==> config.mk <==
export PLATFORM = asap7
export DESIGN_NAME = ahb_lite_master_flat
export DESIGN_NICKNAME = d
export VERILOG_FILES = /design/src/rtl/ahb_lite_master_if.sv /design/src/rtl/ahb_lite_master.sv /design/src/flat_wrapper.sv
export SDC_FILE = /design/constraint.sdc
export NUM_CORES = 1
export LEC_CHECK = 0
export BUFFER_PORTS_ARGS = -buffer_cell BUFx3_ASAP7_75t_R
export CAP_MARGIN = 20
export CORE_MARGIN = 1.5
export CORE_UTILIZATION = 55
export CORNER = BC
export DETAILED_ROUTE_END_ITERATION = 12
export PLACE_DENSITY = 0.92
export SLEW_MARGIN = 20
export SYNTH_ARGS = -nofsm -noshare
export SYNTH_HDL_FRONTEND = slang
export SYNTH_SLANG_ARGS = --single-unit
==> constraint.sdc <==
# times in ps, capacitances in fF
create_clock -name HCLK -period 468 [get_ports HCLK]
set_input_delay 93.6 -clock HCLK [delete_from_list [all_inputs] [get_ports HCLK]]
set_output_delay 93.6 -clock HCLK [all_outputs]
set_load 2 [all_outputs]
==> src/rtl/ahb_lite_master_if.sv <==
// AHB-Lite bus signal bundle between the initiator and the system bus.
// The master modport drives address/control/write data; the slave modport returns data and response.
interface ahb_lite_master_if #(
    parameter int ADDR_WIDTH = 32,
    parameter int DATA_WIDTH = 32
);
    logic [ADDR_WIDTH-1:0] HADDR;
    logic [1:0]            HTRANS;
    logic                  HWRITE;
    logic [2:0]            HSIZE;
    logic [2:0]            HBURST;
    logic [3:0]            HPROT;
    logic [DATA_WIDTH-1:0] HWDATA;
    logic [DATA_WIDTH-1:0] HRDATA;
    logic                  HREADY;
    logic                  HRESP;

    modport master (
        output HADDR, HTRANS, HWRITE, HSIZE, HBURST, HPROT, HWDATA,
        input  HRDATA, HREADY, HRESP
    );

    modport slave (
        input  HADDR, HTRANS, HWRITE, HSIZE, HBURST, HPROT, HWDATA,
        output HRDATA, HREADY, HRESP
    );
endinterface

==> src/rtl/ahb_lite_master.sv <==
// AHB-Lite initiator: one command at a time, single or INCR burst, pipelined address/data phases,
// wait-state and two-cycle ERROR handling, beat-wise write-data pop and read-data strobe.
module ahb_lite_master #(
    parameter int DATA_WIDTH = 32,
    parameter int ADDR_WIDTH = 32,
    parameter int LEN_WIDTH  = 4
) (
    input  logic                  HCLK,
    input  logic                  HRESETn,
    input  logic                  cmd_valid,
    output logic                  cmd_ready,
    input  logic                  cmd_write,
    input  logic [ADDR_WIDTH-1:0] cmd_addr,
    input  logic [2:0]            cmd_size,
    input  logic [LEN_WIDTH-1:0]  cmd_len,
    input  logic [3:0]            cmd_prot,
    input  logic [DATA_WIDTH-1:0] wr_data,
    output logic                  wr_pop,
    output logic [DATA_WIDTH-1:0] rd_data,
    output logic                  rd_valid,
    output logic                  done,
    output logic                  err,
    ahb_lite_master_if.master     bus
);
    localparam logic [1:0] TRANS_IDLE   = 2'b00;
    localparam logic [1:0] TRANS_NONSEQ = 2'b10;
    localparam logic [1:0] TRANS_SEQ    = 2'b11;
    localparam logic [2:0] BURST_SINGLE = 3'b000;
    localparam logic [2:0] BURST_INCR   = 3'b001;
    localparam int         SPAN_W       = LEN_WIDTH + 12;

    typedef enum logic [2:0] {IDLE, ADDR, BURST, LAST, ERR1, ERR2} state_t;

    state_t               state;
    logic [LEN_WIDTH-1:0] addr_left;
    logic [SPAN_W-1:0]    span_end;
    logic                 misaligned;
    logic                 reject;

    // Byte offset just past the burst, relative to the start of its 1KB page.
    always_comb begin
        misaligned = 1'b0;
        case (cmd_size)
            3'd1:    misaligned = cmd_addr[0];
            3'd2:    misaligned = (cmd_addr[1:0] != 2'b00);
            default: misaligned = 1'b0;
        endcase
        span_end = SPAN_W'(cmd_addr[9:0])
                 + ((SPAN_W'(cmd_len) + SPAN_W'(1)) << cmd_size[1:0]);
        reject   = (cmd_size > 3'd2) || misaligned || (span_end > SPAN_W'(1024));
    end

    assign cmd_ready = (state == IDLE);
    // Write data is consumed on the edge its address phase completes; the source advances after it.
    assign wr_pop    = bus.HWRITE && bus.HREADY
                    && ((state == ADDR) || ((state == BURST) && !bus.HRESP));

    always_ff @(posedge HCLK or negedge HRESETn) begin
        if (!HRESETn) begin
            state      <= IDLE;
            addr_left  <= '0;
            bus.HADDR  <= '0;
            bus.HTRANS <= TRANS_IDLE;
            bus.HWRITE <= 1'b0;
            bus.HSIZE  <= '0;
            bus.HBURST <= '0;
            bus.HPROT  <= '0;
            bus.HWDATA <= '0;
            rd_data    <= '0;
            rd_valid   <= 1'b0;
            done       <= 1'b0;
            err        <= 1'b0;
        end else begin
            rd_valid <= 1'b0;
            done     <= 1'b0;
            err      <= 1'b0;
            case (state)
                IDLE: begin
                    if (cmd_valid) begin
                        if (reject) begin
                            done <= 1'b1;
                            err  <= 1'b1;
                        end else begin
                            bus.HADDR  <= cmd_addr;
                            bus.HTRANS <= TRANS_NONSEQ;
                            bus.HWRITE <= cmd_write;
                            bus.HSIZE  <= cmd_size;
                            bus.HBURST <= (cmd_len == '0) ? BURST_SINGLE : BURST_INCR;
                            bus.HPROT  <= cmd_prot;
                            addr_left  <= cmd_len;
                            state      <= ADDR;
                        end
                    end
                end
                ADDR, BURST: begin
                    // In BURST the previous beat's data phase overlaps the current address phase.
                    if ((state == BURST) && bus.HRESP) begin
                        bus.HTRANS <= TRANS_IDLE;
                        state      <= bus.HREADY ? ERR2 : ERR1;
                    end else if (bus.HREADY) begin
                        if ((state == BURST) && !bus.HWRITE) begin
                            rd_data  <= bus.HRDATA;
                            rd_valid <= 1'b1;
                        end
                        if (bus.HWRITE)
                            bus.HWDATA <= wr_data;
                        if (addr_left == '0) begin
                            bus.HTRANS <= TRANS_IDLE;
                            state      <= LAST;
                        end else begin
                            bus.HADDR  <= bus.HADDR + (ADDR_WIDTH'(1) << bus.HSIZE);
                            bus.HTRANS <= TRANS_SEQ;
                            addr_left  <= addr_left - LEN_WIDTH'(1);
                            state      <= BURST;
                        end
                    end
                end
                LAST: begin
                    if (bus.HRESP) begin
                        state <= bus.HREADY ? ERR2 : ERR1;
                    end else if (bus.HREADY) begin
                        if (!bus.HWRITE) begin
                            rd_data  <= bus.HRDATA;
                            rd_valid <= 1'b1;
                        end
                        done  <= 1'b1;
                        state <= IDLE;
                    end
                end
                ERR1: begin
                    if (bus.HREADY)
                        state <= ERR2;
                end
                ERR2: begin
                    done  <= 1'b1;
                    err   <= 1'b1;
                    state <= IDLE;
                end
                default: state <= IDLE;
            endcase
        end
    end
endmodule

==> src/flat_wrapper.sv <==
// flat-port wrapper written by rule: the top's interface ports become plain ports
module ahb_lite_master_flat 
#(
    parameter int DATA_WIDTH = 32,
    parameter int ADDR_WIDTH = 32,
    parameter int LEN_WIDTH  = 4
)
  (HCLK, HRESETn, cmd_valid, cmd_ready, cmd_write, cmd_addr, cmd_size, cmd_len, cmd_prot, wr_data, wr_pop, rd_data, rd_valid, done, err, bus_HADDR, bus_HTRANS, bus_HWRITE, bus_HSIZE, bus_HBURST, bus_HPROT, bus_HWDATA, bus_HRDATA, bus_HREADY, bus_HRESP);
  ahb_lite_master_if #(.ADDR_WIDTH(ADDR_WIDTH), .DATA_WIDTH(DATA_WIDTH)) bus_i ();
  input  logic HCLK;
  input  logic HRESETn;
  input  logic cmd_valid;
  output logic cmd_ready;
  input  logic cmd_write;
  input  logic [ADDR_WIDTH-1:0] cmd_addr;
  input  logic [2:0] cmd_size;
  input  logic [LEN_WIDTH-1:0] cmd_len;
  input  logic [3:0] cmd_prot;
  input  logic [DATA_WIDTH-1:0] wr_data;
  output logic wr_pop;
  output logic [DATA_WIDTH-1:0] rd_data;
  output logic rd_valid;
  output logic done;
  output logic err;
  output wire logic [$bits(bus_i.HADDR)-1:0] bus_HADDR;
  output wire logic [$bits(bus_i.HTRANS)-1:0] bus_HTRANS;
  output wire logic [$bits(bus_i.HWRITE)-1:0] bus_HWRITE;
  output wire logic [$bits(bus_i.HSIZE)-1:0] bus_HSIZE;
  output wire logic [$bits(bus_i.HBURST)-1:0] bus_HBURST;
  output wire logic [$bits(bus_i.HPROT)-1:0] bus_HPROT;
  output wire logic [$bits(bus_i.HWDATA)-1:0] bus_HWDATA;
  input wire logic [$bits(bus_i.HRDATA)-1:0] bus_HRDATA;
  input wire logic [$bits(bus_i.HREADY)-1:0] bus_HREADY;
  input wire logic [$bits(bus_i.HRESP)-1:0] bus_HRESP;
  assign bus_HADDR = bus_i.HADDR;
  assign bus_HTRANS = bus_i.HTRANS;
  assign bus_HWRITE = bus_i.HWRITE;
  assign bus_HSIZE = bus_i.HSIZE;
  assign bus_HBURST = bus_i.HBURST;
  assign bus_HPROT = bus_i.HPROT;
  assign bus_HWDATA = bus_i.HWDATA;
  assign bus_i.HRDATA = bus_HRDATA;
  assign bus_i.HREADY = bus_HREADY;
  assign bus_i.HRESP = bus_HRESP;
  ahb_lite_master #(.DATA_WIDTH(DATA_WIDTH), .ADDR_WIDTH(ADDR_WIDTH), .LEN_WIDTH(LEN_WIDTH)) u_core (.HCLK(HCLK), .HRESETn(HRESETn), .cmd_valid(cmd_valid), .cmd_ready(cmd_ready), .cmd_write(cmd_write), .cmd_addr(cmd_addr), .cmd_size(cmd_size), .cmd_len(cmd_len), .cmd_prot(cmd_prot), .wr_data(wr_data), .wr_pop(wr_pop), .rd_data(rd_data), .rd_valid(rd_valid), .done(done), .err(err), .bus(bus_i));
endmodule
==> results of run 1 <==
## critical path: cells and delay by family (launching register included)
family	cells	cell delay, ps
compound gates	6	123
fa+ha+maj	1	29
buf+inv	2	31
flops	1	61
simple gates	4	150
## cell usage after synthesis, drive strengths merged, types with 13 or more instances
cell type    n  area share [%]
INV        139             5.6
AO21       118             9.4
DFFASRHQN  117              40
NOR2        85             6.7
BUF         60             4.7
OA21        39             3.6
AND3        37             2.9
OR3         32             2.5
NAND2       23             1.9
AND2        18             1.5
AO32        17             1.8
AOI21       17             1.8
OA211       17             1.8
OAI21       13             1.4
## registers in the layout, indices dropped and copies added, names as in the netlist
signal	flops
u_core.err	1
u_core.state	3
u_core.bus.HTRANS	2
u_core.rd_valid	1
u_core.bus.HWDATA	32
u_core.addr_left	4
u_core.bus.HPROT	4
u_core.bus.HWRITE	1
u_core.bus.HSIZE	3
u_core.done	1
u_core.bus.HADDR	32
u_core.bus.HBURST	1
u_core.rd_data	32
## logic make-up (layout without fill, tap and decap cells)
group	after synthesis	after routing	synth area share (%)
AOI/OAI and AO/OA	259	259	25.3
other	2	119	0.0794
buffers and inverters	199	411	10.3
DFF	117	117	40.2
xor gates and xnor gates	16	16	2.34
and+or+nand+nor	245	245	20.7
adders and majority gates	7	7	1.10
## stage by stage
stage / hold WS [ps] / cell area, µm²
global placement: 38.3 / 134
detailed placement: 38.7 / 134
floorplan: 37.1 / 115
CTS: 39.2 / 139
global route: 39.6 / 139
finish: 36.6 / 139
## cell usage in the layout, fill, tap and decap left out, drive strengths merged, types with 10 or more instances in the layout
master and n:
AO32 17, AND3 37, AO21 118, NAND2 23
AND4 11, AOI21 17, DFFASRHQN 117, OR2 12
OR4 10, TIEHI 117, OR3 32, OA21 39
BUF 259, OA211 17, NOR2 85, AND2 18
INV 152, OAI21 13
## worst min-delay path by stage
stage | depth (start not counted) | slack (ps) | from | endpoint
floorplan | 1 | 37 | u_core.addr_left[3]$_DFFE_PN0P_ | u_core.addr_left[3]$_DFFE_PN0P_
global placement | 1 | 38 | u_core.addr_left[3]$_DFFE_PN0P_ | u_core.addr_left[3]$_DFFE_PN0P_
detailed placement | 1 | 39 | u_core.addr_left[3]$_DFFE_PN0P_ | u_core.addr_left[3]$_DFFE_PN0P_
CTS | 1 | 39 | u_core.addr_left[3]$_DFFE_PN0P_ | u_core.addr_left[3]$_DFFE_PN0P_
global route | 2 | 40 | wr_data[23] | u_core.bus.HWDATA[23]$_DFFE_PN0P_
finish | 1 | 37 | HRESETn | u_core.rd_data[17]$_DFFE_PN0P_
## power by group
part | internal (µW) | switching [µW] | leakage (µW) | total, µW
combinational | 819 | 808 | 0.0530 | 1630
sequential | 661 | 180 | 0.0136 | 841
clock | 244 | 179 | 0.00448 | 423
total | 1720 | 1170 | 0.0711 | 2890
## layout make-up
| class | instances | area, µm² |
|---|---|---|
| timing repair buffer | 240 | 21.2 |
| sequential | 117 | 44.4 |
| fill | 937 | 54.8 |
| multi-input combinational | 527 | 54.5 |
| tap | 102 | 2.97 |
| clock inverter | 13 | 1.18 |
| tie | 119 | 5.21 |
| clock buffer | 19 | 3.78 |
| inverter | 139 | 6.14 |
## routing by layer
metal / wire, µm / vias up
M1: - / 3356
M2: 941 / 4721
M3: 1260 / 829
M4: 403 / 128
M5: 100 / 2
M6: 0 / 0
M7: 0 / -
==> impl_results.md, run 1 <==
- Outcome: completed
- Avg Inst Size Synth: 0.130 µm²
- PortBufs: 224
- Largest net degree at the start of global routing: between 60 and 70
- PnR worst setup slack: 53.9 ps
- Post-cts resize count: 0
- TritonCTS Sinks: ~120
- Iteration count of the initial detailed-routing pass: 4
- Fin. max-slew vios: 0
- Die ar.: 294 µm²
- Initial DRC count: 282
- Worst Path Required: 514 ps
- Total CTS buffers: 17
- Die X-Extent: 17.2 µm
- Overall power: 2890 µW
- Placed cells: 1,244
- H-tree depth: 4
- First-pass GRT wire length: 4.22 mm
- Tcrit/Tclk final: between 80 and 90%
- # IOs: 227
- Layout area overhead: 26.3%
- M2 usage in global routing: about a quarter
- Initial Util: 56.8%
- Clock Skew: roughly 5.4 ps
- Reg2Reg Depth: 13
- TritonCTS clock tree: done
- Syn. warnings: 1
- Most used DFF post-synth: DFFASRHQNx1
- Static Leak: 0.0711 µW
- CP startpoint kind: flip-flop
- Setup TNS: 0 ps
- Via count: 9,036
- Num rows: 51
- Die height: 17.2 µm
- DRC: 0
- Max Cap Violations: 0
- Post-synthesis sequential area ratio: 40.2%
- HPWL Detailed: 2.10 mm
- Worst-path fanout max: 7
- Tot GR Track Use: between 10% and 20%
- CP Capture Point: u_core.bus.HADDR[29]$_DFFE_PN0P_
- Clk pin slew, worst setup/hold paths: 12 ps
- Core Util, Final: 71.8%
- Grt total ovfl: 0
- Sequence of cells on the critical path: INVx1 -> OR3x1 -> FAx1 -> INVx1 -> OA21x2 -> OA21x2 -> OA33x2 -> OA211x2 -> OR3x1 -> OR5x1 -> OR4x1 -> OA21x2 -> OAI22x1
- Vias in the first global route: 7,966
- Register bit total from synthesis: ~120
- R2R setup slack: 54 ps
- Slowest CP cell: DFFASRHQNx1
- Placer Congestion: 0.572
- Final std cells w/o fill: 1,276
- Ratio of cells with drive above 1 in the final layout: between 30% and 40%
- Final ANT Viol Nets: 0
- Grt M3 use: 20.5%
- Syn Std Cell Area: 110 µm²
- Post-CTS Setup Bufs: 0
- GR peak layer: M2
- Worst flop-to-flop path startpoint: u_core.bus.HSIZE[2]$_DFFE_PN0P_
- Max Root-Sink Buffers: 2
- Arrival time of the worst setup path: between 400 and 500 ps
- CTS root buffer: BUFx4
- Final wirelength: 2.71 mm
- Worst Hold Class: in2async
- Mapped Cells: 845
- Slew margin rel.: 39.7%
- Worst path max stage delay: 61 ps
- Crit Path Class: reg2reg
- RSZ-0062 raised after global routing: no
- Dpl ws: 21.4 ps
- Crit path time final: 414 ps
- GRT M4 Usage: about 3.9%
- Vias per cell: 7.08
- Worst Setup End Kind: flip-flop
- Peak supply drop: 6.94 mV
- Max Freq: approximately 2400 MHz
- Clock Latency Late Sink: 63 ps
- Final Hold Vio Count: 0
- Post-synth ARST share: 100%
- Netlist cell types: 47
- R2R Path End: u_core.bus.HADDR[29]$_DFFE_PN0P_
- Wirelength per Cell: 2.12 µm
- Final setup fails: 0
- Crit path top cell by count: OA21x2
- Cts hold-fix bufs: 0
- Cell Pwr Density: just over 20,000 nW/µm²
- Layout Nets: 1,278
- Antenna Cells: 0
- Crit path launch: u_core.bus.HSIZE[2]$_DFFE_PN0P_
- Core ar.: 194 µm²
- Slew @ Worst Pin: approximately 190 ps
No activity file was read; power rests on OpenSTA's default activity.
==> inputs of run 2 (changes only) <==
--- a/config.mk
+++ b/config.mk
@@ -10,6 +10,7 @@
 export CORE_MARGIN = 1.5
 export CORE_UTILIZATION = 55
 export CORNER = BC
+export CTS_BUF_LIST = BUFx8_ASAP7_75t_R BUFx16f_ASAP7_75t_R
 export DETAILED_ROUTE_END_ITERATION = 12
 export PLACE_DENSITY = 0.92
 export SLEW_MARGIN = 20
==> run 2 against run 1 <==
Effect of this change:
- count of clock-buffer cells in the layout decreased by 1
- cell count is the same
- non-clock buffer count did not move
- sequential share of layout area down 0.40 points
- routed wire length grew 1.0%
- final area increased by 1.3%
- global-route usage grew 0.16 points
- die area is the same
- clock skew decreased by 0.48 ps
- critical path type unchanged
- largest cell class unchanged
- largest power group unchanged
==> impl_results.md, run 2 (same netlist as run 1, synthesis figures left out) <==
- Placer Congestion: roughly 0.57
- Placed instance area: 134 µm²
- Sequential power share: 27.8%
- Die X-Extent: 17.2 µm
- Worst flop-to-flop path startpoint: u_core.bus.HSIZE[2]$_DFFE_PN0P_
- Tot GR Track Use: between 10% and 20%
- DRC: 0
- Iteration count of the initial detailed-routing pass: 4
- CTS root buffer: BUFx8
- Core ar.: 194 µm²
- Fin. max-slew vios: 0
- Final std cells w/o fill: about 1,300
- Most common cell after layout, fill and taps aside: BUFx3
- Cell Pwr Density: 21,500 nW/µm²
- Crit path launch: u_core.bus.HSIZE[2]$_DFFE_PN0P_
- Outcome: completed
- Worst Hold Class: reg2reg
- Arrival time of the worst setup path: 457 ps
- Final Hold Vio Count: 0
- Initial DRC count: 327
- Die height: between 15 and 20 µm
- Switching power: 1190 µW
- Tcrit/Tclk final: 88.7%
- Post-cts resize count: 0
- Via count: 9,044
- Worst-path fanout max: 7
- Slew margin rel.: 40.0%
- Initial Util: 56.8%
- Crit path time final: 415 ps
- Clock Skew: 4.88 ps
- Vias in the first global route: 7,971
- Max Freq: about 2400 MHz
- Hold_sp: u_core.addr_left[3]$_DFFE_PN0P_
- Num rows: 51
- Final wirelength: 2.74 mm
- Crit Path Class: reg2reg
- HPWL Detailed: 2.10 mm
- Post-CTS Setup Bufs: 0
- Total CTS buffers: 17
- TritonCTS Sinks: 117
- RSZ-0062 raised after global routing: no
- Layout Nets: 1,278
- # IOs: 227
- Largest regs: u_core.bus.HADDR x32, u_core.bus.HWDATA x32, u_core.rd_data x32
- Largest net degree at the start of global routing: 64
- TritonCTS clock tree: done
- PnR worst setup slack: 52.7 ps
- Ratio of cells with drive above 1 in the final layout: 33.3%
- Worst Setup End Kind: flip-flop
- Clock Latency Late Sink: 59 ps
- Dpl ws: 21.4 ps
- CP startpoint kind: flip-flop
- Core Util, Final: 72.7%
- Comb pwr share: 53.7%
- Commonest cells after routing, fill and taps aside: 237 x BUFx3, 138 x INVx1, 118 x AO21x1, 117 x DFFASRHQNx1, 117 x TIEHIx1
- Max Cap Violations: 0
- Switching share of power: between 30% and 40%
- Placed cells: 1,244
- Setup TNS: 0 ps
- Wirelength per Cell: 2.14 µm
- Layout area overhead: 27.9%
- Worst Path Required: roughly 500 ps
- Clk network pwr share: approximately 18%
- H-tree depth: 4
- Grt total ovfl: 0
- Clk pin slew, worst setup/hold paths: 11 ps
- Final ANT Viol Nets: 0
- Cts hold-fix bufs: 0
- Antenna Cells: 0
- Final setup fails: 0
- Static Leak: 0.0731 µW
- Final Cell Area: 141 µm²
- Die ar.: between 200 and 300 µm²
- Peak supply drop: 8.48 mV
- First-pass GRT wire length: 4.27 mm
- Internal: between 1500 and 2000 µW
- Max Root-Sink Buffers: 2
- PortBufs: 224
- Slew @ Worst Pin: 192 ps
- Vias per cell: roughly 7
-- run 2: power by group through the flow --
stage | Sequential (µW) | Combinational (µW) | Clock (µW)
floorplan | 811 | 1240 | 0
global placement | 841 | 1600 | 0
detailed placement | 846 | 1620 | 0
CTS | 842 | 1630 | 560
global route | 856 | 1700 | 575
finish | 843 | 1630 | 558
-- run 2: layer usage --
layer	share of wire, %	track usage (%)	vias up	wire length, µm
M1	-	-	3356	-
M2	34	26.0	4744	937
M3	47	21.0	827	1280
M4	15	4.68	117	420
M5	3.4	2.75	0	94
M6	0	0	0	0
M7	0	0	-	0
-- run 2: final cells by class --
class | instances | area, µm²
multi-input combinational | 527 | 54.5
fill | 933 | 53.0
sequential | 117 | 44.4
timing repair buffer | 240 | 21.2
inverter | 139 | 6.14
clock buffer | 18 | 5.48
tie | 119 | 5.21
tap | 102 | 2.97
clock inverter | 14 | 1.24
-- run 2: per-stage QoR --
stage	hold WS (ps)	total power (µW)
CTS	39.2	3030
global route	40.5	3130
finish	39.8	3030
global placement	38.3	2440
floorplan	37.1	2050
detailed placement	38.7	2470
-- run 2: path summary, 6_finish.rpt --
| path | endpoint | cells after the start | slack [ps] |
|---|---|---|---|
| max | u_core.bus.HADDR[29]$_DFFE_PN0P_ | 13 | 53 |
| min | u_core.addr_left[3]$_DFFE_PN0P_ | 1 | 40 |
| max reg2reg | u_core.bus.HADDR[29]$_DFFE_PN0P_ | 13 | 53 |
| min reg2reg | u_core.addr_left[3]$_DFFE_PN0P_ | 1 | 40 |
| max in group asynchronous | u_core.bus.HWDATA[26]$_DFFE_PN0P_ | 2 | 312 |
| min in group asynchronous | u_core.rd_data[21]$_DFFE_PN0P_ | 1 | 41 |
-- run 2: critical path, stage by stage, from the launching register on --
cell and delay [ps]:
DFFASRHQNx1 61, INVx1 14, OR3x1 27, FAx1 29, INVx1 17, OA21x2 20
OA21x2 16, OA33x2 30, OA211x2 33, OR3x1 35, OR5x1 58, OR4x1 31
OA21x2 15, OAI22x1 9
==> inputs of run 3 (changes only) <==
--- a/config.mk
+++ b/config.mk
@@ -12,6 +12,8 @@
 export CORNER = BC
 export CTS_BUF_LIST = BUFx8_ASAP7_75t_R BUFx16f_ASAP7_75t_R
 export DETAILED_ROUTE_END_ITERATION = 12
+export GPL_ROUTABILITY_DRIVEN = 0
+export GPL_TIMING_DRIVEN = 0
 export PLACE_DENSITY = 0.92
 export SLEW_MARGIN = 20
 export SYNTH_ARGS = -nofsm -noshare
==> run 3 against run 2 <==
Effect of this change:
- die area stayed put
- first-iteration DRC count is 28% lower
- worst setup slack worse by 21 ps
- power is 2.7% higher
- critical path type unchanged
- largest cell class unchanged
==> impl_results.md, run 3 (same netlist as run 1, synthesis figures left out) <==
- Outcome: completed
- Crit Path Class: reg2reg
- Post-CTS Setup Bufs: 0
- Cell Pwr Density: between 20,000 and 25,000 nW/µm²
- Core Util, Final: 75.1%
- PortBufs: approximately 220
- Cts hold-fix bufs: 0
- WHS: 39.7 ps
- Area occupied by multi-input gates: 54.5 µm²
- Layout area overhead: 32.2%
- Die ar.: roughly 290 µm²
- Clk pin slew, worst setup/hold paths: approximately 10 ps
- Via count: 9,408
- Worst path max stage delay: 58 ps
- Clock Skew: 4.70 ps
- CP startpoint kind: flip-flop
- Num rows: 51
- Sequence of cells on the critical path: INVx1 -> OR3x1 -> FAx1 -> INVx1 -> OA21x2 -> OA21x2 -> OA33x2 -> OA211x2 -> BUFx2 -> OR3x1 -> OR5x1 -> BUFx2 -> OR4x1 -> OA21x2 -> OAI22x1
- TritonCTS Sinks: between 100 and 150
- Post-cts resize count: 0
- Vias in the first global route: 8,430
- Worst Path Required: between 500 and 600 ps
- Crit path top cell by count: OA21x2
- Grt total ovfl: 0
- Layout Nets: 1,319
- Die X-Extent: 17.2 µm
- Max Freq: around 2300 MHz
- Antenna Cells: 0
- Slowest CP cell: DFFASRHQNx1
- DRC: 0
- Initial Util: a little under three fifths
- Initial DRC count: 236
- TritonCTS clock tree: done
- Peak supply drop: 6.64 mV
- M3 Wirelength: 1.40 mm
- Final setup fails: 0
- H-tree depth: 4
- Largest net degree at the start of global routing: 49
- Die height: 17.2 µm
- Commonest cells after routing, fill and taps aside: 224 x BUFx3, 138 x INVx1, 118 x AO21x1, 117 x DFFASRHQNx1, 117 x TIEHIx1
- Fin. max-slew vios: 0
- Iteration count of the initial detailed-routing pass: 4
- Slew @ Worst Pin: 100 ps
- Vias per cell: 7.14
- Worst Hold Class: reg2reg
- Wire length on M2: roughly 970 µm
- Clock Latency Late Sink: 59 ps
- RSZ-0062 raised after global routing: no
- Ratio of cells with drive above 1 in the final layout: 35.4%
- Tot GR Track Use: between 10% and 20%
- Max Cap Violations: 0
- Worst Setup End Kind: flip-flop
- Fill cell count: 893
- Core ar.: 194 µm²
- Crit path time final: 436 ps
- Slew margin rel.: about 70%
- First-pass GRT wire length: 4.53 mm
- Setup TNS: 0 ps
- HPWL Detailed: 2.28 mm
- Wirelength per Cell: roughly 2.2 µm
- Final ANT Viol Nets: 0
- Final wirelength: 2.94 mm
- Arrival time of the worst setup path: 478 ps
- CTS root buffer: BUFx8
- Worst-path fanout max: 7
- Final Hold Vio Count: 0
- M4 Wirelength: 465 µm
- Tcrit/Tclk final: 93.1%
- # IOs: 227
- Static Leak: between 0.07 and 0.08 µW
- Total CTS buffers: 17
- Most common cell after layout, fill and taps aside: BUFx3
- FF+latch area: 44.4 µm²
- Largest regs: u_core.bus.HADDR x32, u_core.bus.HWDATA x32, u_core.rd_data x32
- Max Root-Sink Buffers: 2
- R2R setup slack: around 32 ps
-- run 3: worst paths after layout --
check	from	end	depth (start not counted)
worst max-delay path	u_core.bus.HSIZE[2]$_DFFE_PN0P_	u_core.bus.HADDR[29]$_DFFE_PN0P_	15
worst min-delay path	u_core.addr_left[3]$_DFFE_PN0P_	u_core.addr_left[3]$_DFFE_PN0P_	1
worst max register to register	u_core.bus.HSIZE[2]$_DFFE_PN0P_	u_core.bus.HADDR[29]$_DFFE_PN0P_	15
worst min register to register	u_core.addr_left[3]$_DFFE_PN0P_	u_core.addr_left[3]$_DFFE_PN0P_	1
max in group asynchronous	HRESETn	u_core.bus.HADDR[8]$_DFFE_PN0P_	2
min in group asynchronous	HRESETn	u_core.rd_data[17]$_DFFE_PN0P_	1
-- run 3: cell type report --
type	instances	share of cell area [%]
multi-input combinational	527	37.4
sequential	117	30.4
timing repair buffer	221	13.6
inverter	139	4.21
clock buffer	17	3.64
buffer	60	3.57
tie	119	3.57
tap	102	2.04
clock inverter	15	1.58
-- run 3: power breakdown --
group	internal, µW	switching [µW]
Sequential	662	167
Combinational	854	860
Clock	348	220
Total	1860	1250
-- run 3: per-layer routing --
metal | part of all wire (%) | track usage (%) | up-vias
M7 | 0 | 0 | -
M6 | 0 | 0 | 0
M5 | 3.7 | 3.17 | 0
M4 | 16 | 4.44 | 125
M3 | 48 | 22.8 | 929
M2 | 33 | 27.4 | 4917
M1 | - | - | 3437
-- run 3: critical path, delay by kind of cell, from the launching register on --
kind                     cells  cell delay (ps)
AND/OR/NAND/NOR              4              128
adder cells (fa/ha/maj)      1               28
buffers and inverters        4               89
AO/OA/AOI/OAI                6              112
flip-flops                   1               58
-- run 3: through the flow --
stage | worst slack, ps | cell area (µm²) | power (µW) | std cells
CTS | 37.9 | 146 | 3110 | 1317
detailed placement | 29.2 | 138 | 2530 | 1285
global route | 22.7 | 146 | 3200 | 1317
global placement | 30.9 | 137 | 2510 | 1283
finish | 32.1 | 146 | 3110 | 1317
floorplan | 49.3 | 115 | 2050 | 962
